===== config.mk =====
export PLATFORM = ihp-sg13g2
export DESIGN_NAME = axis_length_trim
export DESIGN_NICKNAME = d
export VERILOG_FILES = /design/src/rtl/axis_length_trim_pkg.sv /design/src/rtl/axis_length_trim_skid.sv /design/src/rtl/axis_length_trim.sv
export SDC_FILE = /design/constraint.sdc
export NUM_CORES = 1
export LEC_CHECK = 0
export BUFFER_PORTS_ARGS = -buffer_cell sg13g2_buf_2
export CORE_MARGIN = 18
export CORE_UTILIZATION = 25
export DETAILED_ROUTE_END_ITERATION = 6
export GPL_TIMING_DRIVEN = 0
export PLACE_DENSITY = 0.52
export SYNTH_ARGS = -nofsm -noshare
export SYNTH_HDL_FRONTEND = slang
export SYNTH_SLANG_ARGS = --single-unit

===== constraint.sdc =====
create_clock -name clock -period 3.9 [get_ports clock]
set_input_delay 0.975 -clock clock [delete_from_list [all_inputs] [get_ports clock]]
set_output_delay 0.975 -clock clock [all_outputs]
set_load 0.05 [all_outputs]

===== src/rtl/axis_length_trim_pkg.sv =====
// Shared types for the RX length trimmer.
// FSM encoding, counter width, saturating increment.
package DataInterfacePkg;

  localparam int LEN_W = 16;

  typedef enum logic [1:0] {
    IDLE = 2'd0,
    PASS = 2'd1,
    DROP = 2'd2
  } trim_state_t;

  function automatic logic [LEN_W-1:0] sat_inc(
    input logic [LEN_W-1:0] v
  );
    return (v == '1) ? v : v + LEN_W'(1);
  endfunction

endpackage


===== src/rtl/axis_length_trim_skid.sv =====
// Two-entry register slice for {data, user, last}.
// Registered ready: high while the skid slot is free.
module axis_trim_skid
  import DataInterfacePkg::*;
#(
  parameter int W = 34
) (
  input  logic         clock,
  input  logic         rst,
  input  logic [W-1:0] in_data,
  input  logic         in_valid,
  output logic         in_ready,
  output logic [W-1:0] out_data,
  output logic         out_valid,
  input  logic         out_ready
);

  logic [W-1:0] skid_d;
  logic         skid_v;
  logic         skid_v_n;
  logic         load;
  logic         push;

  assign load = !out_valid || out_ready;
  assign push = in_valid && in_ready;

  // Skid slot fills only when the output register is held.
  always_comb begin
    skid_v_n = skid_v;
    if (load) skid_v_n = 1'b0;
    else if (push) skid_v_n = 1'b1;
  end

  // Output register refills from skid first, then from input.
  always_ff @(posedge clock or posedge rst) begin
    if (rst) begin
      out_data  <= '0;
      out_valid <= 1'b0;
      skid_d    <= '0;
      skid_v    <= 1'b0;
      in_ready  <= 1'b0;
    end else begin
      in_ready <= !skid_v_n;
      skid_v   <= skid_v_n;
      if (load) begin
        if (skid_v) begin
          out_data  <= skid_d;
          out_valid <= 1'b1;
        end else begin
          out_valid <= push;
          if (push) out_data <= in_data;
        end
      end else if (push) begin
        skid_d <= in_data;
      end
    end
  end

endmodule


===== src/rtl/axis_length_trim.sv =====
// Cuts AXI-stream frames back to a per-frame beat limit.
// Excess beats are swallowed; tlast forced on the last kept beat.
module axis_length_trim
  import DataInterfacePkg::*;
#(
  parameter int DSIZE = 32,
  parameter int USIZE = 1
) (
  input  logic               clock,
  input  logic               rst,
  input  logic [LEN_W-1:0]   length,
  input  logic               s_axis_tvalid,
  output logic               s_axis_tready,
  input  logic               s_axis_tlast,
  input  logic [DSIZE-1:0]   s_axis_tdata,
  input  logic [USIZE-1:0]   s_axis_tuser,
  output logic               m_axis_tvalid,
  input  logic               m_axis_tready,
  output logic               m_axis_tlast,
  output logic [DSIZE-1:0]   m_axis_tdata,
  output logic [USIZE-1:0]   m_axis_tuser,
  output logic [DSIZE/8-1:0] m_axis_tkeep,
  output logic               trim_flag,
  output logic [LEN_W-1:0]   trim_beats
);

  localparam int W = DSIZE + USIZE + 1;

  trim_state_t      state;
  logic [LEN_W-1:0] len_q;
  logic [LEN_W-1:0] cnt;
  logic [LEN_W-1:0] drop_cnt;
  logic [LEN_W:0]   cnt_nx;
  logic             at_lim;
  logic             skid_rdy;
  logic             acc;
  logic             fwd;
  logic             out_last;

  assign m_axis_tkeep  = '1;
  assign s_axis_tready = (state == DROP) || skid_rdy;
  assign acc    = s_axis_tvalid && s_axis_tready;
  assign cnt_nx = {1'b0, cnt} + (LEN_W+1)'(1);
  assign at_lim = (cnt_nx == {1'b0, len_q});

  // Which accepted beats reach the skid, and their tlast.
  always_comb begin
    fwd      = 1'b0;
    out_last = s_axis_tlast;
    unique case (state)
      IDLE: begin
        fwd      = acc && (length != '0);
        out_last = s_axis_tlast || (length == LEN_W'(1));
      end
      PASS: begin
        fwd      = acc;
        out_last = s_axis_tlast || at_lim;
      end
      default: ;
    endcase
  end

  // Frame FSM, beat counters and trim status.
  always_ff @(posedge clock or posedge rst) begin
    if (rst) begin
      state      <= IDLE;
      len_q      <= '0;
      cnt        <= '0;
      drop_cnt   <= '0;
      trim_flag  <= 1'b0;
      trim_beats <= '0;
    end else begin
      trim_flag <= 1'b0;
      if (acc) begin
        unique case (state)
          IDLE: begin
            len_q    <= length;
            cnt      <= LEN_W'(1);
            drop_cnt <= (length == '0) ? LEN_W'(1) : '0;
            if (s_axis_tlast) begin
              state      <= IDLE;
              trim_beats <= (length == '0) ? LEN_W'(1) : '0;
              trim_flag  <= (length == '0);
            end else if (length <= LEN_W'(1)) begin
              state <= DROP;
            end else begin
              state <= PASS;
            end
          end
          PASS: begin
            cnt <= sat_inc(cnt);
            if (s_axis_tlast) begin
              state      <= IDLE;
              trim_beats <= '0;
            end else if (at_lim) begin
              state    <= DROP;
              drop_cnt <= '0;
            end
          end
          DROP: begin
            drop_cnt <= sat_inc(drop_cnt);
            if (s_axis_tlast) begin
              state      <= IDLE;
              trim_beats <= sat_inc(drop_cnt);
              trim_flag  <= 1'b1;
            end
          end
          default: state <= IDLE;
        endcase
      end
    end
  end

  axis_trim_skid #(
    .W(W)
  ) u_skid (
    .clock     (clock),
    .rst       (rst),
    .in_data   ({s_axis_tdata, s_axis_tuser, out_last}),
    .in_valid  (fwd),
    .in_ready  (skid_rdy),
    .out_data  ({m_axis_tdata, m_axis_tuser, m_axis_tlast}),
    .out_valid (m_axis_tvalid),
    .out_ready (m_axis_tready)
  );

endmodule


* Word-level counts from Yosys, hierarchy flattened
Index checks and enable logic that the tools add are counted.
** Cells by class
- $add $sub $neg :: 3
- $lt $le $gt $ge :: 1
- Muxes and demuxes :: 28
- Reductions and logical operators :: 22
- Equal/unequal tests :: 13
- Bitwise gates (word level) :: 1
** Operators with widths (number)
- 2-to-1 mux 16 bit :: 7
- case mux 16 bit (3 select lines) :: 2
- 2-to-1 mux 34 bit :: 2
- adder 16 x 1 -> 16 bit, second input constant :: 2
- equality test 16 bit, second input constant :: 2
- case mux 16 bit (2 select lines) :: 1
- adder 16 x 1 -> 17 bit, second input constant :: 1
- equality test 17 x 16 -> 1 bit :: 1
- equality test 16 x 1 -> 1 bit, second input constant :: 1
- <= comparator 16 x 1 -> 1 bit, second input constant :: 1
- zero test 16 bit :: 1
- nonzero test 16 bit :: 1
- inequality test 2 bit, second input constant :: 6
- 2-to-1 mux 2 bit :: 5
- 2-to-1 mux 1 bit :: 7
- case mux 1 bit (2 select lines) :: 3
- case mux 2 bit (3 select lines) :: 1
- AND reduction 2 bit :: 3
- AND reduction 3 bit :: 2
- AND reduction 5 bit :: 1
- logical OR 1 bit :: 4
- AND reduction 4 bit :: 1
- nonzero test 2 bit :: 2
- logical AND 1 bit :: 3
- 7 further kinds :: 8
** Storage, ports and cells
- Flip-flop bits (word level) :: 138
- Output and inout bits :: 57
- Bits of input ports :: 54

* Longest topological paths before layout
Gate-level depths: netlist (run 1).
- Depth in word-level cells :: 9
- Gate-level depth with buffers :: 12
- Mapped depth without buffers :: 7

* By module
From an unflattened synthesis (run 1), not the netlist that was laid out.
** Unflattened totals
- Cell total of the unflattened synthesis :: 718
- Area, all modules :: 13509.8 um2
** Modules (own cells, without submodules)
- axis_length_trim :: times used 1, cells an instance 524, area each 7899.6 um2
- axis_trim_skid :: times used 1, cells an instance 194, area each 5610.1 um2

* Least setup slack after synthesis (run 1)
OpenSTA, ideal clock, no wires.
- Path kind :: input port to flip-flop
- Start point :: input port length[8]
- End point :: register u_skid.out_data[10]
- Cell stages on the path :: 10
- Path buffers :: 4
- Data required time :: 3774 ps
- Arrival :: 2085 ps
- Library setup time :: 126 ps
- Slack :: 1689 ps
- Path through :: nor4_1 > nand4_1 > buf_1 > nor3_1 > o21ai_1 > nand2_1 > buf_1 > buf_2 > buf_1 > o21ai_1
** Between the ends
- Word-level cells in the longest chain between the ends :: 6
** Ends and longest elaborated chain
- start, declared :: line axis_length_trim.sv:11 : input logic [LEN_W-1:0] length,
- nonzero test 16 bit :: line axis_length_trim.sv:52 : fwd = acc && (length != '0);
- logical AND 1 bit :: line axis_length_trim.sv:52
- case mux 1 bit (2 select lines) :: line axis_length_trim.sv:50 : unique case (state)
- logical AND 1 bit :: line axis_length_trim_skid.sv:25 : assign push = in_valid && in_ready;
- nonzero test 2 bit (no line)
- AND reduction 2 bit (no line)
- end signal, assigned :: line axis_length_trim_skid.sv:47 : out_data <= skid_d;
- end signal, assigned :: line axis_length_trim_skid.sv:51 : if (push) out_data <= in_data;
- end, declared :: line axis_length_trim_skid.sv:13 : output logic [W-1:0] out_data,
No other way between the ends.
A chain may end at the register's enable or synchronous reset.

* Worst setup path after layout (run 1)
- Start point :: input port length[8]
- End point :: register u_skid.out_data[1]
The elaborated chain is that of the path after synthesis.

==> results of run 1 <==
-- worst max-delay path, delay by kind of cell --
kind	cells	cell delay, ps
AO/OA/AOI/OAI	2	230
buffers and inverters	7	1020
AND/OR/NAND/NOR	4	760
-- report_power, final --
group / internal, mW / switching, mW / total [mW]
combinational: 0.452 / 0.665 / 1.12
sequential: 2.45 / 0.146 / 2.59
clock: 1.22 / 0.533 / 1.76
total: 4.12 / 1.34 / 5.47
-- cell families after synthesis --
kind of cell | Yosys count
xor+xnor | 31
simple gates | 248
flops | 138
buf+inv | 100
compound gates | 193
mux | 54
other cells | 1
-- final timing paths --
path | from | end | slack [ps] | cells after the start
setup / recovery | length[8] | u_skid.out_data[1] | 1150 | 13
hold / removal | trim_beats[3] | trim_beats[3] | 280 | 2
setup reg to reg | cnt[1] | drop_cnt[1] | 1410 | 14
hold reg to reg | trim_beats[3] | trim_beats[3] | 280 | 2
max in group asynchronous | rst | cnt[6] | 2250 | 5
min in group asynchronous | rst | trim_beats[14] | 1030 | 3
-- cell type report --
type,instances,area (um2),share of cell area
timing repair buffer,171,1430,0.0893
clock inverter,10,54.4,0.00339
buffer,67,653,0.0407
multi-input combinational,526,5430,0.339
sequential,138,6760,0.421
tie,4,29.0,0.00181
clock buffer,49,1500,0.0937
inverter,33,181,0.0113
-- sequential cells by signal, summed over array words and instances (netlist names) --
register	cells
cnt	16
trim_flag	1
state	2
u_skid.skid_v	1
len_q	16
u_skid.out_data	34
u_skid.out_valid	1
trim_beats	16
u_skid.skid_d	34
drop_cnt	16
u_skid.in_ready	1
-- layer usage --
metal | up-vias | track usage | share of wire
Metal1 | 3190 | - | -
Metal2 | 2773 | 0.133 | 0.52
Metal3 | 56 | 0.0944 | 0.47
Metal4 | 0 | 0.000618 | 0.012
Metal5 | - | 0 | 0
-- synth_stat cells (all sizes together) --
cell	count
xnor2	26
nor4	11
or3	5
nand3	16
and4	4
inv	33
and3	5
nor3	14
nor2	31
nand2b	8
a21o	3
xor2	5
mux2	54
and2	44
o21ai	125
a221oi	2
nand2	79
tiehi	1
or2	5
a22oi	20
a21oi	43
buf	67
nand4	11
nor2b	7
nand3b	8
dfrbpq	138
-- stage by stage --
stage	hold slack (ps)	total power [mW]	TNS [ps]	util	setup slack [ps]
3_3_place_gp	271	3.71	-118620	0.271	-914
5_1_grt	293	5.70	0	0.310	832
4_1_cts	282	5.51	0	0.310	1060
3_5_place_dp	275	3.74	0	0.280	660
6_report	277	5.47	0	0.310	1150
2_1_floorplan	281	3.39	0	-	361
==> results.py, run 1 <==
metrics = {
    "status": {
        "status": "finished with violations",
        "violations": "max-fanout violations",
    },
    "placement": {
        "place_congestion": 0.488,
        "port_buffers": 106,
        "dp_cells": 939,
        "placed_area_um2": 14500,
        "post-dp-hpwl_mm": 22.9,
    },
    "synthesis": {
        "ys_warn_count": 1,
        "synthMuxAreaShare": 0.0752,
        "yosysTopAreaCellShare": 0.519,
        "synthCells": 765,
        "ys_ff_latch": 138,
        "yosys.area_share.simple": 0.168,
        "syn-cell-area_um2": 13000,
        "synth_area_leaders": "dfrbpq_1 (52%), o21ai_1 (8.7%), mux2_1 (7.5%)",
        "synth_compound_area_frac": 0.139,
        "netlist-cell-type-count": 32,
        "syn_avg_cell_area_um2": 17.0,
        "synth_xor_area_frac": 0.0345,
        "synth_comb_area_leader": "simple AND/OR/NAND/NOR gates",
        "ys_seq_area_frac": 0.519,
        "synth.largest_area_cell": "dfrbpq_1",
    },
    "layout": {
        "final_design_area_no_fill_um2": 16100,
        "layout_commonest_cell": "dfrbpq_1",
        "fill_cells": 3457,
        "drive_above_1_share": 0.179,
        "layout_common_cells": "dfrbpq_1 (138), o21ai_1 (125), buf_2 (115)",
        "syn_to_final_growth_pct": 23.1,
        "diodes": 0,
        "post_layout_nonfiller_instances": 998,
        "nets": 1044,
    },
    "drt": {
        "first_pass_iters": 4,
        "avgRoutedWirePerCell_um": 29.5,
        "routed_wl_mm": 29.4,
        "wl_metal2_mm": 15.3,
        "via_per_inst": 6.03,
        "vias": 6019,
        "ant_nets": 0,
        "detail_route.iter0.violations": 260,
        "wl_metal4_um": 367,
        "drc": 0,
        "route.metal3.wl_mm": 13.7,
    },
    "floorplanning": {
        "die_w_um": 264,
        "chipHeight_um": 264,
        "pin_count": 111,
        "dieArea_um2": 69900,
        "start_util": 0.252,
        "tapCellCount": 0,
        "rows": 60,
        "coreArea_um2": 51700,
    },
    "clock_network": {
        "cts_tree": "built",
        "numClockSinks": 138,
        "clk_latency_ps": 370,
        "cts.path.max_buffers": 3,
        "root_buffer": "buf_8",
        "cts_buffers": 49,
        "cts_resized": 0,
        "cts_hold_buf": 0,
        "path_clk_slew_ps": 30,
        "h-tree-depth": 5,
        "postCtsSetupBuffers": 0,
    },
    "min_path": {
        "hp-class": "reg2reg",
    },
    "sta": {
        "drv_fanout": 1,
        "report.final.slew_viol_count": 0,
        "period_share": 0.705,
        "hold_viol_final": 0,
        "worstMarginPinSlew_ps": 555,
        "rsz0062_at_grt": "false",
        "fmax_ghz": 0.364,
        "relSlewSlack": 0.779,
        "finalSetupViolCount": 0,
        "finClkSkew_ps": 7.11,
        "min_period_ps": 2750,
    },
    "power": {
        "powerDensity_nw_per_um2": 341,
        "leakage_nw": 2320,
        "peakVddDrop_mv": 4.22,
    },
    "global_route": {
        "antenna_found_initial": 0,
        "grt_pass1_vias": 6435,
        "grt_max_degree": 17,
        "grtUsageTotal": 0.0561,
        "grt.overflow.total": 0,
        "grt_pass1_wl_mm": 45.2,
    },
    "setup_path": {
        "cp_common_cell": "buf_1",
        "start_kind": "input pin",
        "crit_slowest_cell": "nor4_1",
        "path_class": "in2reg",
        "critical_path_arrival_ps": 2980,
        "slowest_delay_ps": 320,
        "crit_fanout": 8,
        "cp.required_ps": 4130,
        "cp_cell_sequence": "buf_2, nor4_1, nand4_1, buf_1, nor3_1, o21ai_1, nand2_1, buf_1, buf_2, buf_1, buf_1, buf_1, o21ai_1",
        "endpoint_kind": "flip-flop",
    },
    "job": {
        "maxCapViolCount": 0,
    },
}
(Power assumes the default switching activity.)
==> run 2: changes to the inputs <==
Settings changed: PLACE_DENSITY 0.52 to 0.54.
Clock period 3.9 ns to 2.4 ns, I/O delays scaled along.
==> results.py, run 2 (synthesized netlist as in run 1, its figures left out) <==
metrics = {
    "status": {
        "status": "finished with violations",
        "violations": "max-fanout violations",
    },
    "setup_path": {
        "start_kind": "flip-flop",
        "crit_start": "cnt[1]",
        "critical_path.reg2reg.startpoint": "cnt[1]",
        "cp.required_ps": 2650,
        "crit_path_end": "drop_cnt[2]",
        "critical_path_arrival_ps": 2480,
        "path_class": "reg2reg",
        "reg2reg_to": "drop_cnt[2]",
        "crit_fanout": 8,
        "rrSetupSlack_ps": 170,
        "reg2reg_depth": 14,
        "endpoint_kind": "flip-flop",
    },
    "global_route": {
        "grt_pass1_vias": 6580,
        "grt_max_degree": 17,
        "antenna_found_initial": 0,
        "grt.overflow.total": 0,
        "grt_pass1_wl_mm": 45.7,
        "grtUsageTotal": 0.0568,
    },
    "layout": {
        "layout_commonest_cell": "dfrbpq_1",
        "syn_to_final_growth_pct": 23.6,
        "largestRegisters": "u_skid.out_data: 34 flops, u_skid.skid_d: 34 flops",
        "fill_cells": 3438,
        "diodes": 0,
        "drive_above_1_share": 0.188,
        "nets": 1048,
        "regArea_um2": 6760,
        "multi_input_area_um2": 5460,
        "final_design_area_no_fill_um2": 16100,
        "layout_common_cells": "dfrbpq_1 (138), o21ai_1 (125), buf_2 (120)",
    },
    "sta": {
        "worstMarginPinSlew_ps": 581,
        "fmax_ghz": 0.448,
        "report.final.slew_viol_count": 0,
        "finalSetupViolCount": 0,
        "min_period_ps": 2230,
        "hold_viol_final": 0,
        "finClkSkew_ps": 19.2,
        "drv_fanout": 1,
        "rsz0062_at_grt": "false",
        "period_share": 0.930,
        "relSlewSlack": 0.768,
    },
    "drt": {
        "first_pass_iters": 6,
        "avgRoutedWirePerCell_um": 29.6,
        "detail_route.iter0.violations": 197,
        "routed_wl_mm": 29.7,
        "via_per_inst": 6.08,
        "ant_nets": 0,
        "drc": 0,
        "vias": 6093,
    },
    "placement": {
        "port_buffers": 106,
        "post-dp-hpwl_mm": 22.6,
        "placed_area_um2": 14500,
        "place_congestion": 0.493,
    },
    "floorplanning": {
        "coreArea_um2": 51700,
        "start_util": 0.252,
        "rows": 60,
        "die_w_um": 264,
        "pin_count": 111,
        "chipHeight_um": 264,
        "dieArea_um2": 69900,
        "tapCellCount": 0,
    },
    "min_path": {
        "hp-class": "reg2reg",
    },
    "power": {
        "leakage_nw": 2320,
        "powerDensity_nw_per_um2": 554,
        "peakVddDrop_mv": 5.35,
        "total_power_mw": 8.93,
    },
    "clock_network": {
        "path_clk_slew_ps": 30,
        "h-tree-depth": 5,
        "clk_latency_ps": 380,
        "cts.path.max_buffers": 3,
        "numClockSinks": 138,
        "cts_tree": "built",
        "cts_buffers": 49,
        "root_buffer": "buf_8",
    },
    "job": {
        "maxCapViolCount": 0,
    },
}
## run 2: cell count changes in the layout (fill, tap and decap cells not counted), sizes merged
cell  change
buf       +4
## run 2: metrics by stage
step           cells  setup WS, ps  TNS, ps  hold slack [ps]  utilization
4_1_cts         1002          64.4        0              282        0.312
3_3_place_gp     874          -310   -42390              272        0.271
2_1_floorplan    768           388        0              281            -
6_report        1002           169        0              278        0.312
5_1_grt         1002         0.890        0              297        0.312
3_5_place_dp     941          -523   -15590              275        0.281
## run 2: worst min path at each step
stage                        start             endpoint  slack (ps)  depth (start not counted)
2_1_floorplan          drop_cnt[5]          drop_cnt[5]         280                          2
3_3_place_gp   u_skid.out_data[16]  u_skid.out_data[16]         270                          2
3_5_place_dp        trim_beats[15]       trim_beats[15]         270                          2
4_1_cts             trim_beats[15]       trim_beats[15]         280                          2
5_1_grt        u_skid.out_data[15]  u_skid.out_data[15]         300                          2
6_report            trim_beats[15]       trim_beats[15]         280                          2
## run 2: cell type report
type                    instances  share of cell area
plain buffers                  67              0.0405
flip-flops and latches        138               0.419
repair buffers                175              0.0913
multi-input cells             526               0.339
clock inverters                10             0.00338
clock buffers                  49              0.0933
tie cells                       4             0.00180
inverters                      33              0.0114
## run 2: critical path: stages (launching register included)
cell	delay (ps)
dfrbpq_1	180
buf_8	80
buf_1	140
nand4_1	180
buf_2	160
nor3_2	220
mux2_1	220
a22oi_1	140
and4_1	200
buf_4	130
or2_1	90
buf_8	90
buf_8	70
buf_2	120
a22oi_1	90
## run 2: routing by layer
metal | wire (um) | part of all wire | up-vias | GRT usage
Metal1 | - | - | 3203 | -
Metal2 | 15800 | 0.53 | 2818 | 0.138
Metal3 | 13500 | 0.45 | 72 | 0.0932
Metal4 | 427 | 0.014 | 0 | 0
Metal5 | 0 | 0 | - | 0
## run 2: timing repair
item / in CTS / in global routing
gates resized for setup: 3 / 4
hold buffers: 0 / 0
setup buffers: 2 / 0
pin swaps: 1 / 1
hold endpoints to repair: 0 / 0
endpoints found under the setup margin: 27 / 29
## run 2: power breakdown
part           switching [mW]  internal (mW)
Clock                   0.909           1.99
Combinational            1.08          0.737
Sequential              0.235           3.98
Total                    2.22           6.70
